`src/rtl/alu_multicycle.sv`:
```
// Multi-cycle ALU with valid/ready handshakes: single-cycle logic/arith ops plus
// a shared shift/add datapath that iterates WIDTH cycles for MUL, DIV and REM.
module alu_multicycle #(
    parameter int WIDTH    = 8,
    parameter int OP_WIDTH = 8
) (
    input  logic                clk,
    input  logic                reset,
    input  logic                in_valid,
    output logic                in_ready,
    input  logic [OP_WIDTH-1:0] op,
    input  logic [WIDTH-1:0]    a,
    input  logic [WIDTH-1:0]    b,
    output logic                out_valid,
    input  logic                out_ready,
    output logic [WIDTH-1:0]    c,
    output logic [WIDTH-1:0]    c_hi,
    output logic [3:0]          flags
);
    localparam int CNT_W = $clog2(WIDTH);

    localparam logic [OP_WIDTH-1:0] OP_ADD = OP_WIDTH'(8'h00);
    localparam logic [OP_WIDTH-1:0] OP_SUB = OP_WIDTH'(8'h01);
    localparam logic [OP_WIDTH-1:0] OP_AND = OP_WIDTH'(8'h02);
    localparam logic [OP_WIDTH-1:0] OP_OR  = OP_WIDTH'(8'h03);
    localparam logic [OP_WIDTH-1:0] OP_XOR = OP_WIDTH'(8'h04);
    localparam logic [OP_WIDTH-1:0] OP_NOT = OP_WIDTH'(8'h05);
    localparam logic [OP_WIDTH-1:0] OP_SHL = OP_WIDTH'(8'h06);
    localparam logic [OP_WIDTH-1:0] OP_SHR = OP_WIDTH'(8'h07);
    localparam logic [OP_WIDTH-1:0] OP_MUL = OP_WIDTH'(8'h08);
    localparam logic [OP_WIDTH-1:0] OP_DIV = OP_WIDTH'(8'h09);
    localparam logic [OP_WIDTH-1:0] OP_REM = OP_WIDTH'(8'h0A);
    localparam logic [OP_WIDTH-1:0] OP_ASR = OP_WIDTH'(8'h0B);

    typedef enum logic [1:0] {
        IDLE = 2'd0,
        BUSY = 2'd1,
        DONE = 2'd2
    } state_t;

    state_t              state_r, state_s;
    logic [CNT_W-1:0]    cnt_r;
    logic [OP_WIDTH-1:0] op_r;
    logic [WIDTH-1:0]    opnd_r;
    logic [WIDTH:0]      acc_hi_r;
    logic [WIDTH-1:0]    acc_lo_r;
    logic [WIDTH-1:0]    c_r, c_hi_r;
    logic [3:0]          flags_r;

    logic                accept_s, is_iter_s;
    logic [WIDTH:0]      add_s, sub_s;
    logic [WIDTH-1:0]    imm_c_s, imm_hi_s;
    logic                imm_v_s, imm_carry_s;
    logic [3:0]          imm_flags_s;
    logic [WIDTH:0]      mul_sum_s, div_shift_s, div_trial_s;
    logic                div_ge_s;
    logic [WIDTH:0]      iter_hi_s;
    logic [WIDTH-1:0]    iter_lo_s;
    logic [WIDTH-1:0]    fin_c_s, fin_hi_s;
    logic                fin_carry_s;
    logic [3:0]          fin_flags_s;

    function automatic logic [3:0] make_flags(input logic v, input logic carry,
                                              input logic [WIDTH-1:0] r);
        return {v, r[WIDTH-1], carry, (r == {WIDTH{1'b0}})};
    endfunction

    assign in_ready  = (state_r == IDLE);
    assign out_valid = (state_r == DONE);
    assign c         = c_r;
    assign c_hi      = c_hi_r;
    assign flags     = flags_r;

    assign accept_s  = in_valid && (state_r == IDLE);
    assign is_iter_s = (op == OP_MUL) ||
                       (((op == OP_DIV) || (op == OP_REM)) && (b != {WIDTH{1'b0}}));

    // State register
    always_ff @(posedge clk) begin
        if (reset) begin
            state_r <= IDLE;
        end else begin
            state_r <= state_s;
        end
    end

    // Next-state logic
    always_comb begin
        state_s = state_r;
        case (state_r)
            IDLE: begin
                if (accept_s) begin
                    state_s = is_iter_s ? BUSY : DONE;
                end else begin
                    state_s = IDLE;
                end
            end
            BUSY: begin
                if (cnt_r == {CNT_W{1'b0}}) begin
                    state_s = DONE;
                end else begin
                    state_s = BUSY;
                end
            end
            DONE: begin
                if (out_ready) begin
                    state_s = IDLE;
                end else begin
                    state_s = DONE;
                end
            end
            default: state_s = IDLE;
        endcase
    end

    // Single-cycle results, including divide-by-zero and illegal opcodes
    always_comb begin
        add_s       = {1'b0, a} + {1'b0, b};
        sub_s       = {1'b0, a} - {1'b0, b};
        imm_c_s     = {WIDTH{1'b0}};
        imm_hi_s    = {WIDTH{1'b0}};
        imm_v_s     = 1'b0;
        imm_carry_s = 1'b0;
        case (op)
            OP_ADD: begin
                imm_c_s     = add_s[WIDTH-1:0];
                imm_carry_s = add_s[WIDTH];
                imm_v_s     = (a[WIDTH-1] == b[WIDTH-1]) && (add_s[WIDTH-1] != a[WIDTH-1]);
            end
            OP_SUB: begin
                imm_c_s     = sub_s[WIDTH-1:0];
                imm_carry_s = sub_s[WIDTH];
                imm_v_s     = (a[WIDTH-1] != b[WIDTH-1]) && (sub_s[WIDTH-1] != a[WIDTH-1]);
            end
            OP_AND: imm_c_s = a & b;
            OP_OR:  imm_c_s = a | b;
            OP_XOR: imm_c_s = a ^ b;
            OP_NOT: imm_c_s = ~a;
            OP_SHL: begin
                imm_c_s     = {a[WIDTH-2:0], 1'b0};
                imm_carry_s = a[WIDTH-1];
            end
            OP_SHR: begin
                imm_c_s     = {1'b0, a[WIDTH-1:1]};
                imm_carry_s = a[0];
            end
            OP_ASR: begin
                imm_c_s     = {a[WIDTH-1], a[WIDTH-1:1]};
                imm_carry_s = a[0];
            end
            // Only reached with b==0; nonzero divisors take the iterative path
            OP_DIV: begin
                imm_c_s  = {WIDTH{1'b1}};
                imm_hi_s = a;
                imm_v_s  = 1'b1;
            end
            OP_REM: begin
                imm_c_s = a;
                imm_v_s = 1'b1;
            end
            default: imm_c_s = {WIDTH{1'b0}};
        endcase
        imm_flags_s = make_flags(imm_v_s, imm_carry_s, imm_c_s);
    end

    // One shift/add (MUL) or restoring-subtract (DIV/REM) step, plus final result
    always_comb begin
        mul_sum_s   = acc_hi_r + {1'b0, (acc_lo_r[0] ? opnd_r : {WIDTH{1'b0}})};
        div_shift_s = {acc_hi_r[WIDTH-1:0], acc_lo_r[WIDTH-1]};
        div_trial_s = div_shift_s - {1'b0, opnd_r};
        div_ge_s    = (div_shift_s >= {1'b0, opnd_r});
        fin_carry_s = 1'b0;
        if (op_r == OP_MUL) begin
            iter_hi_s   = {1'b0, mul_sum_s[WIDTH:1]};
            iter_lo_s   = {mul_sum_s[0], acc_lo_r[WIDTH-1:1]};
            fin_c_s     = iter_lo_s;
            fin_hi_s    = iter_hi_s[WIDTH-1:0];
            fin_carry_s = (iter_hi_s[WIDTH-1:0] != {WIDTH{1'b0}});
        end else begin
            iter_hi_s = div_ge_s ? div_trial_s : div_shift_s;
            iter_lo_s = {acc_lo_r[WIDTH-2:0], div_ge_s};
            if (op_r == OP_REM) begin
                fin_c_s  = iter_hi_s[WIDTH-1:0];
                fin_hi_s = {WIDTH{1'b0}};
            end else begin
                fin_c_s  = iter_lo_s;
                fin_hi_s = iter_hi_s[WIDTH-1:0];
            end
        end
        fin_flags_s = make_flags(1'b0, fin_carry_s, fin_c_s);
    end

    // Operand capture, iteration registers and registered results
    always_ff @(posedge clk) begin
        if (reset) begin
            cnt_r    <= {CNT_W{1'b0}};
            op_r     <= {OP_WIDTH{1'b0}};
            opnd_r   <= {WIDTH{1'b0}};
            acc_hi_r <= {(WIDTH+1){1'b0}};
            acc_lo_r <= {WIDTH{1'b0}};
            c_r      <= {WIDTH{1'b0}};
            c_hi_r   <= {WIDTH{1'b0}};
            flags_r  <= 4'b0000;
        end else begin
            case (state_r)
                IDLE: begin
                    if (accept_s && is_iter_s) begin
                        op_r     <= op;
                        opnd_r   <= (op == OP_MUL) ? a : b;
                        acc_lo_r <= (op == OP_MUL) ? b : a;
                        acc_hi_r <= {(WIDTH+1){1'b0}};
                        cnt_r    <= CNT_W'(WIDTH - 1);
                    end else if (accept_s) begin
                        c_r     <= imm_c_s;
                        c_hi_r  <= imm_hi_s;
                        flags_r <= imm_flags_s;
                    end else begin
                        c_r <= c_r;
                    end
                end
                BUSY: begin
                    acc_hi_r <= iter_hi_s;
                    acc_lo_r <= iter_lo_s;
                    cnt_r    <= cnt_r - CNT_W'(1);
                    if (cnt_r == {CNT_W{1'b0}}) begin
                        c_r     <= fin_c_s;
                        c_hi_r  <= fin_hi_s;
                        flags_r <= fin_flags_s;
                    end else begin
                        c_r <= c_r;
                    end
                end
                default: c_r <= c_r;
            endcase
        end
    end

endmodule

```
`config.mk`:
```
export PLATFORM = asap7
export DESIGN_NAME = alu_multicycle
export DESIGN_NICKNAME = d
export VERILOG_FILES = /design/src/rtl/alu_multicycle.sv
export SDC_FILE = /design/constraint.sdc
export NUM_CORES = 1
export LEC_CHECK = 0
export ABC_AREA = 1
export BUFFER_PORTS_ARGS = -buffer_cell BUFx2_ASAP7_75t_R
export CAP_MARGIN = 20
export CORE_AREA = 1 1 20.3 20.5
export CORNER = BC
export CTS_CLUSTER_DIAMETER = 20
export DETAILED_ROUTE_END_ITERATION = 7
export DIE_AREA = 0 0 21.3 21.5
export SLEW_MARGIN = 20
export SYNTH_ARGS = -nofsm -noshare
export SYNTH_HDL_FRONTEND = slang
export SYNTH_SLANG_ARGS = --single-unit
```
`constraint.sdc`:
```
# times in ps, capacitances in fF
create_clock -name clk -period 640 [get_ports clk]
set_clock_uncertainty 5 [all_clocks]
set_input_delay 128 -clock clk [delete_from_list [all_inputs] [get_ports clk]]
set_output_delay 128 -clock clk [all_outputs]
set_load 1 [all_outputs]
```
==> results of run 1 <==
[how the worst max path moves through the flow]
stage	startpoint	to	slack, ps	cells after the start
floorplan	a[1]	flags[0]	238	17
global placement	op[4]	c[4]	167	11
finish	op[4]	c[6]	216	11
global route	op[4]	c[4]	203	11
CTS	op[4]	c[6]	220	11
detailed placement	op[4]	c[4]	163	11
[stage by stage]
stage	std cells	power [uW]	utilization [%]	hold WS, ps	setup slack, ps
after floorplan	835	216	-	32.3	238
final	999	389	26.7	33.7	216
after global placement	983	231	26.0	33.4	167
after global routing	999	399	26.7	35.4	203
after CTS	999	391	26.7	33.9	220
after detailed placement	983	231	26.0	33.8	163
[critical path: cells and delay by family]
family | cells | cell delay [ps]
AND/OR/NAND/NOR | 5 | 181
AO/OA/AOI/OAI | 4 | 79
buffers and inverters | 2 | 62
[final cells by class]
class / count / area (um^2) / area share, %
multi-input cells: 619 / 66.0 / 67.2
clock inverters: 4 / 0.408 / 0.415
inverters: 115 / 5.21 / 5.30
well taps: 142 / 4.14 / 4.21
repair buffers: 50 / 3.66 / 3.72
flip-flops and latches: 57 / 16.6 / 16.9
clock buffers: 12 / 2.23 / 2.27
[flip-flops by register name (all words and copies together), names as in the netlist]
| signal | flops |
|---|---|
| cnt_r | 3 |
| state_r | 2 |
| acc_hi_r | 9 |
| opnd_r | 8 |
| c | 7 |
| flags | 4 |
| acc_lo_r | 8 |
| c_hi | 8 |
| op_r | 8 |
[synthesized netlist by cell type, drive strengths merged]
master / count
FA: 9
INV: 115
DFFHQN: 57
AND4: 5
AO21: 78
OA22: 1
MAJ: 1
OR3: 1
NOR2: 110
AOI221: 1
NOR3: 7
NAND2: 112
AOI22: 4
AOI21: 83
OAI22: 3
AO32: 1
BUF: 44
OAI21: 48
AND3: 20
XNOR2: 12
OR4: 2
NAND3: 15
AND5: 1
AO22: 3
OR2: 13
AOI211: 4
OA21: 34
OA211: 4
AND2: 30
XOR2: 17
[where the power goes]
group	leakage (uW)	switching [uW]	total [uW]	internal [uW]
Sequential	0.00935	2.69	141	138
Clock	0.00238	63.0	164	101
Combinational	0.0523	50.7	84.8	34.0
[cells by family after synthesis]
logic type,synth area share [%]
AO/OA/AOI/OAI,31.3
XOR/XNOR,5.09
adder cells (fa/ha/maj),2.15
buffers and inverters,9.57
flip-flops,18.2
AND/OR/NAND/NOR,33.6
[cells in the final DEF (no fill, tap or decap), drive strengths merged, types with 2 or more instances in the layout]
cell type  instances
AO21              78
AOI22              4
BUF               62
OR4                2
NOR3               7
XNOR2             12
OAI22              3
OAI21             48
FA                 9
OR2               13
AOI21             83
INV              119
NAND2            112
OA211              4
NOR2             110
AND4               5
AND3              20
AND2              30
DFFHQN            57
AO22               3
NAND3             15
OA21              34
XOR2              17
AOI211             4
[per-layer routing]
metal  vias up  wire length (um)
M7           -                 0
M1        2712                 -
M6           0                 0
M5           0                48
M3         286              1030
M4          46               128
M2        3705               898
==> results.md, run 1 <==
- Setup CP Type: input pin to register
- CP Data Arrival Time: 464 ps
- Port Buffers: 49
- Post-synth top area cell: DFFHQNx1
- Syn Std Cell Area: 91.4 um^2
- Synth Warn #: 1
- First-pass GRT wire length: 3260 um
- Final Setup Violations: 0
- Die area: 458 um^2
- Skew-Pair Late Insertion Delay: 48 ps
- TritonCTS Sinks: 57
- Top cells by area, synth: DFFHQNx1 18%, AOI21x1 11%, NAND2x1 10%
- Die height: 21.5 um
- CTS H-Tree Depth: 3
- Hold endpoint: cnt_r[0]
- Gpl congestion: 0.565
- Layout cell share with drive strength beyond 1: 24.5%
- Yosys reg bits: 57
- Synth cell types: 40
- VDD IR max: 0.00114 V
- Final-layout fill cell count: 1697
- Final Cycle Share: 66.3%
- Post-CTS Resized: 0
- M2 global-route usage: 13.4%
- CP max stage delay: 72 ps
- Leak Pwr: 0.0640 uW
- CP Capture Type: register
- Vias in the first global route: 6333
- Type of origin of the critical path: input pin
- M4 Usage GRT: 0.997%
- Antenna Nets Post-Route: 0
- Starting Density: 24.8%
- Sequential fraction of the synthesis area: 18.2%
- Overall Global Routing Usage: 5.64%
- Core Footprint: 369 um^2
- Synth Net Count: 872
- Max transition margin: 38.0%
- CTS Hold Buffers Added: 0
- Gr ovfl total: 0
- Root Buffer: BUFx4
- Via/cell ratio: 6.76
- Area Growth Syn to Fin: 7.55%
- Setup TNS: 0 ps
- Max Cap Viol: 0
- Ant. Diodes: 0
- 1st-iter DRT viols: 113
- Most utilized layer in the global route result: M2
- Clk pin slew, worst setup/hold paths: 18 ps
- CTS tree: built
- FF-to-FF setup slack: 240 ps
- Final net count: 889
- WL/cell: 2.11 um
- Fmax: 2360 MHz
- HP Class: register to register
- Num ports: 50
- Worst endpoint required time: 680 ps
- CP max stage cell: NAND2x1
- Min-Delay Path Depth: 1
- Post-CTS Setup Bufs: 0
- RSZ-0062 raised after global routing: no
- Reg-to-reg endpoint: c[6]
- DR vias: 6749
- Reg2Reg Depth: 10
- Post-Syn Area per Cell: 0.109 um^2
- Status: finished, final reports clean
- Die width: 21.3 um
- CP Max Fanout: 33
- Synth top area share: 18.2%
- Drt pass-1 iters: 3
- Power per cell area: 3960 mW/mm^2
- DRC: 0
- Cts bufs inserted: 9
- Hold Startpoint: cnt_r[0]
- Pins Over Slew Limit: 0
- Hold Vio Cnt, Final: 0
- Pin count of the biggest net entering global routing: 43
- Final instance area: 98.3 um^2
- Slew at the pin closest to its max-slew limit: 198 ps
- Cells after Synth: 835
- Dpl hpwl: 1750 um
- DRT Wirelength: 2110 um
- Placed instance area: 95.6 um^2
- Period minus WS final: 424 ps
- M3 usage: 11.5%
- # rows: 71
- Max clock buf depth: 2
- Crit path cell chain: BUFx2, NOR2x2, NAND2x2, NOR2x2, NAND2x2, OAI21x1, AOI21x1, NAND2x1, INVx1, OA21x2, AOI21x1
- Reg2reg start: state_r[1]
No activity file was read; power rests on OpenSTA's default activity.
==> run 2, diff against run 1 <==
Clock period 640 ps to 420 ps, I/O delays scaled along.
==> results.md, run 2 (same netlist as run 1, synthesis figures left out) <==
- # rows: 71
- Final Setup Violations: 0
- Type of origin of the critical path: register
- CP Data Arrival Time: 385 ps
- Die area: 458 um^2
- First-pass GRT wire length: 3400 um
- HP Class: register to register
- Max reg flops: 9
- Reg2reg start: acc_lo_r[7]
- Crit path cell chain: INVx1, NOR2x1, FAx1, INVx1, NAND2x1, NAND2x1, OAI21x1, NAND2x1, NAND3x1, NAND2x1, NAND2x1, AOI21x1, NAND2x1, NOR2x1, NAND3x1, AOI21x1
- Hold Vio Cnt, Final: 0
- DRT Wirelength: 2170 um
- Pins Over Slew Limit: 0
- Gr ovfl total: 0
- Core Footprint: 369 um^2
- RSZ-0062 raised after global routing: no
- CP max stage delay: 49 ps
- Cts bufs inserted: 9
- Layout cell share with drive strength beyond 1: 25.0%
- DR WL M4: 150 um
- Overall Global Routing Usage: 5.87%
- Worst endpoint required time: 461 ps
- Root Buffer: BUFx4
- Ant. Diodes: 0
- DRC: 0
- Status: finished, final reports clean
- Max clock buf depth: 2
- FF-to-FF setup slack: 76 ps
- Reg2Reg Depth: 16
- Setup CP Type: register to register
- Antenna Nets Post-Route: 0
- CP Capture Type: register
- Drt pass-1 iters: 4
- Vias in the first global route: 6373
- Setup TNS: 0 ps
- VDD IR max: 0.00146 V
- Gpl congestion: 0.571
- CTS Hold Buffers Added: 0
- Power per cell area: 5670 mW/mm^2
- Commonest non-fill, non-tap cell in the layout: NAND2x1
- Die height: 21.5 um
- Fmax: 2900 MHz
- CTS tree: built
- CP Max Fanout: 12
- Starting Density: 24.8%
- CTS H-Tree Depth: 3
- Most frequent cells in the layout: 106 x NAND2x1, 105 x INVx1, 99 x NOR2x1
- Skew-Pair Late Insertion Delay: 48 ps
- DR WL M3: 1060 um
- Pin count of the biggest net entering global routing: 43
- Final net count: 895
- Min-Delay Path Depth: 1
- DR vias: 6798
- Area Growth Syn to Fin: 7.64%
- Post-CTS Setup Bufs: 0
- Final core occ: 26.7%
- Leak Pwr: 0.0642 uW
- CP max stage cell: DFFHQNx1
- Routed M2 length: 914 um
- TritonCTS Sinks: 57
- WL/cell: 2.16 um
- Dpl hpwl: 1770 um
- Hold Startpoint: cnt_r[0]
- 1st-iter DRT viols: 136
- Max transition margin: 50.7%
- Reg-to-reg endpoint: flags[0]
- Num ports: 50
- Clk pin slew, worst setup/hold paths: 17 ps
- Port Buffers: 49
- Most used cell, CP: NAND2x1
- Max Cap Viol: 0
- Final Cycle Share: 82.0%
- Top reg by flops: acc_hi_r
- Post-CTS Resized: 0
- Die width: 21.3 um
- Hold endpoint: cnt_r[0]
- Slew at the pin closest to its max-slew limit: 158 ps
- Via/cell ratio: 6.76
- Period minus WS final: 344 ps
-- run 2: cell count changes in the layout (fill, tap and decap cells not counted) --
cell / previous run / this run
BUFx12: 0 / 2
BUFx24: 3 / 1
BUFx3: 1 / 7
INVx5: 1 / 0
INVx3: 1 / 2
BUFx4f: 0 / 2
INVx6: 2 / 0
-- run 2: cell type report --
| type | count | area [um^2] |
|---|---|---|
| clock buffer | 14 | 2.06 |
| clock inverter | 2 | 0.146 |
| fill | 1676 | 270 |
| inverter | 115 | 5.21 |
| multi-input combinational | 619 | 66.0 |
| sequential | 57 | 16.6 |
| tap | 142 | 4.14 |
| timing repair buffer | 56 | 4.18 |
-- run 2: worst max-delay path by stage --
stage,start,end,cells after the start
finish,acc_lo_r[7],flags[0],16
global route,acc_lo_r[7],flags[0],16
CTS,acc_lo_r[7],flags[0],16
detailed placement,a[1],flags[0],17
global placement,a[1],flags[0],17
floorplan,a[1],flags[0],17
-- run 2: per-layer routing --
| layer | vias to the layer above | track usage (%) | share of wire [%] |
|---|---|---|---|
| M6 | 0 | 0 | 0 |
| M2 | 3721 | 14.1 | 42 |
| M7 | - | 0 | 0 |
| M3 | 307 | 11.9 | 49 |
| M4 | 47 | 1.17 | 6.9 |
| M5 | 0 | 1.34 | 2.3 |
| M1 | 2723 | - | - |
-- run 2: critical path: cells and delay by family (launching register included) --
family / cells / cell delay (ps)
compound gates: 3 / 41
fa+ha+maj: 1 / 32
buf+inv: 2 / 41
flops: 1 / 49
simple gates: 10 / 169
-- run 2: report_power, final --
group	internal [uW]	total, uW	switching (uW)
Combinational	51.2	130	78.3
Sequential	211	216	4.31
Clock	128	212	84.2
Total	391	557	167
-- run 2: metrics by stage --
stage / area, um^2 / worst slack (ps) / total power, uW / hold slack (ps) / std cells
2_1_floorplan: 91.4 / 62.0 / 330 / 32.3 / 835
3_3_place_gp: 96.2 / 47.2 / 352 / 33.2 / 989
3_5_place_dp: 96.2 / 42.9 / 353 / 33.5 / 989
4_1_cts: 98.4 / 75.4 / 560 / 34.2 / 1005
5_1_grt: 98.4 / 56.0 / 572 / 36.5 / 1005
6_report: 98.4 / 75.6 / 557 / 34.4 / 1005
==> run 3, diff against run 2 <==
Clock period 420 ps to 300 ps, I/O delays scaled along.
==> results.md, run 3 (same netlist as run 1, synthesis figures left out) <==
- Dpl hpwl: 1850 um
- Antenna Nets Post-Route: 0
- Ant. Diodes: 0
- Buffer and inverter count on the worst path: 4
- Layout cell share with drive strength beyond 1: 31.4%
- Final-layout fill cell count: 1723
- Max Cap Viol: 0
- Final net count: 966
- Num ports: 50
- Cts bufs inserted: 9
- Die width: 21.3 um
- Starting Density: 24.8%
- Worst endpoint required time: 341 ps
- TritonCTS Sinks: 57
- Most used cell, CP: NAND2x1
- Most frequent cells in the layout: 106 x NAND2x1, 103 x INVx1, 96 x NOR2x1
- Die area: 458 um^2
- Pins Over Slew Limit: 0
- Commonest non-fill, non-tap cell in the layout: NAND2x1
- CTS tree: built
- DRC: 0
- Reg power frac: 35.8%
- Int Power: 604 uW
- Top reg by flops: acc_hi_r
- DP Cell Count: 1053
- Overall Global Routing Usage: 5.91%
- Sw Share: 28.3%
- Final Setup Violations: 0
- Status: finished, final reports clean
- Drt pass-1 iters: 4
- First-pass GRT wire length: 3450 um
- Die height: 21.5 um
- Setup CP Type: register to register
- HP Class: input pin to register
- 1st-iter DRT viols: 101
- CP Data Arrival Time: 333 ps
- Max transition margin: 71.7%
- VDD IR max: 0.00278 V
- Gr ovfl total: 0
- Max clock buf depth: 2
- Clk pin slew, worst setup/hold paths: 16 ps
- Total power: 843 uW
- Delay-heaviest family, CP: simple AND/OR/NAND/NOR gates
- Psw: 239 uW
- DRT Wirelength: 2200 um
- CP max stage delay: 46 ps
- Via/cell ratio: 6.64
- Pin count of the biggest net entering global routing: 38
- Slew at the pin closest to its max-slew limit: 90.6 ps
- RSZ-0062 raised after global routing: yes
- Core Footprint: 369 um^2
- Type of origin of the critical path: register
- Area Growth Syn to Fin: 15.6%
- Period minus WS final: 292 ps
- # rows: 71
- Non-Filler Instances: 1076
- Final Cycle Share: 97.3%
- Crit path cell chain: BUFx3, NOR2x2, FAx1, INVx1, NAND2x1, NAND2x1, OAI21x1, NAND2x1, NAND3x1, BUFx6f, BUFx6f, NOR2x2, AO21x2, OAI21x1, NOR2x1, NAND3x1, AOI21x1
- Logic pwr share: 24.4%
- CP Max Fanout: 6
- DR vias: 7148
- Max reg flops: 9
- Leak Pwr: 0.0733 uW
- Port Buffers: 49
- Hold Vio Cnt, Final: 0
- CTS H-Tree Depth: 3
- CP max stage cell: DFFHQNx1
- CP Capture Type: register
- Root Buffer: BUFx4
- Vias in the first global route: 6730
- WL/cell: 2.04 um
- Skew-Pair Late Insertion Delay: 47 ps
- Clock power share: 39.8%
- Gpl congestion: 0.565
- Power per cell area: 7980 mW/mm^2
- Fmax: 3430 MHz
==> run 3: changes by cell type in the layout (fill, tap and decap cells not counted), moves of 2 or more <==
cell,change
NOR2x2,+3
INVx1,-2
BUFx6f,+9
BUFx3,+62
NOR2x1,-3
==> run 3: cell type report <==
cell class,count,area (um^2),area share (%)
multi-input combinational,619,66.2,62.7
sequential,57,16.6,15.7
timing repair buffer,127,10.9,10.3
inverter,115,5.26,4.98
tap,142,4.14,3.92
clock buffer,15,2.45,2.32
clock inverter,1,0.0729,0.0690
==> run 3: worst paths after layout <==
check | slack, ps | startpoint | end | cells past startpoint
hold reg to reg | 34 | cnt_r[0] | cnt_r[0] | 1
hold / removal | 21 | reset | acc_hi_r[6] | 2
setup / recovery | 8 | opnd_r[0] | flags[0] | 17
setup reg to reg | 8 | opnd_r[0] | flags[0] | 17
==> run 3: power groups by stage <==
stage | combinational [uW] | clock (uW) | sequential [uW]
2_1_floorplan | 154 | 0 | 310
3_3_place_gp | 202 | 0 | 312
3_5_place_dp | 203 | 0 | 312
4_1_cts | 204 | 337 | 302
5_1_grt | 215 | 346 | 302
6_report | 206 | 336 | 302
==> run 3: worst register-to-register path, delay by kind of cell (launching register included) <==
kind                     cells  stage delay [ps]
AO/OA/AOI/OAI                4               62
buffers and inverters        4               70
flip-flops                   1               46
adder cells (fa/ha/maj)      1               22
AND/OR/NAND/NOR              8               86
==> run 3: metrics by stage <==
stage / util (%) / hold slack, ps / worst slack (ps) / cell area (um^2) / setup TNS, ps
finish: 28.7 / 21.3 / 8.23 / 106 / 0
CTS: 28.4 / 20.5 / 4.82 / 105 / 0
detailed placement: 27.7 / 33.8 / -21.4 / 102 / -76.6
global placement: 27.7 / 33.2 / -21.4 / 102 / -77.4
global route: 28.7 / 20.7 / -3.15 / 106 / -3.15
floorplan: - / 32.3 / -13.2 / 91.9 / -18.5
==> run 3: what timing repair did <==
item / 4_1_cts / 5_1_grt
resized for setup: 0 / 7
setup endpoints to repair: 1 / 2
setup buffers: 1 / 6
endpoints found under the hold margin: 0 / 0
hold buffers: 0 / 0
pin swaps: 0 / 5
==> run 3: metal layers <==
layer	part of all wire (%)	GRT usage [%]	routed length, um
M7	0	0	0
M6	0	0	0
M5	2.4	1.40	53
M4	6.2	0.828	136
M3	48	12.0	1060
M2	43	14.4	946
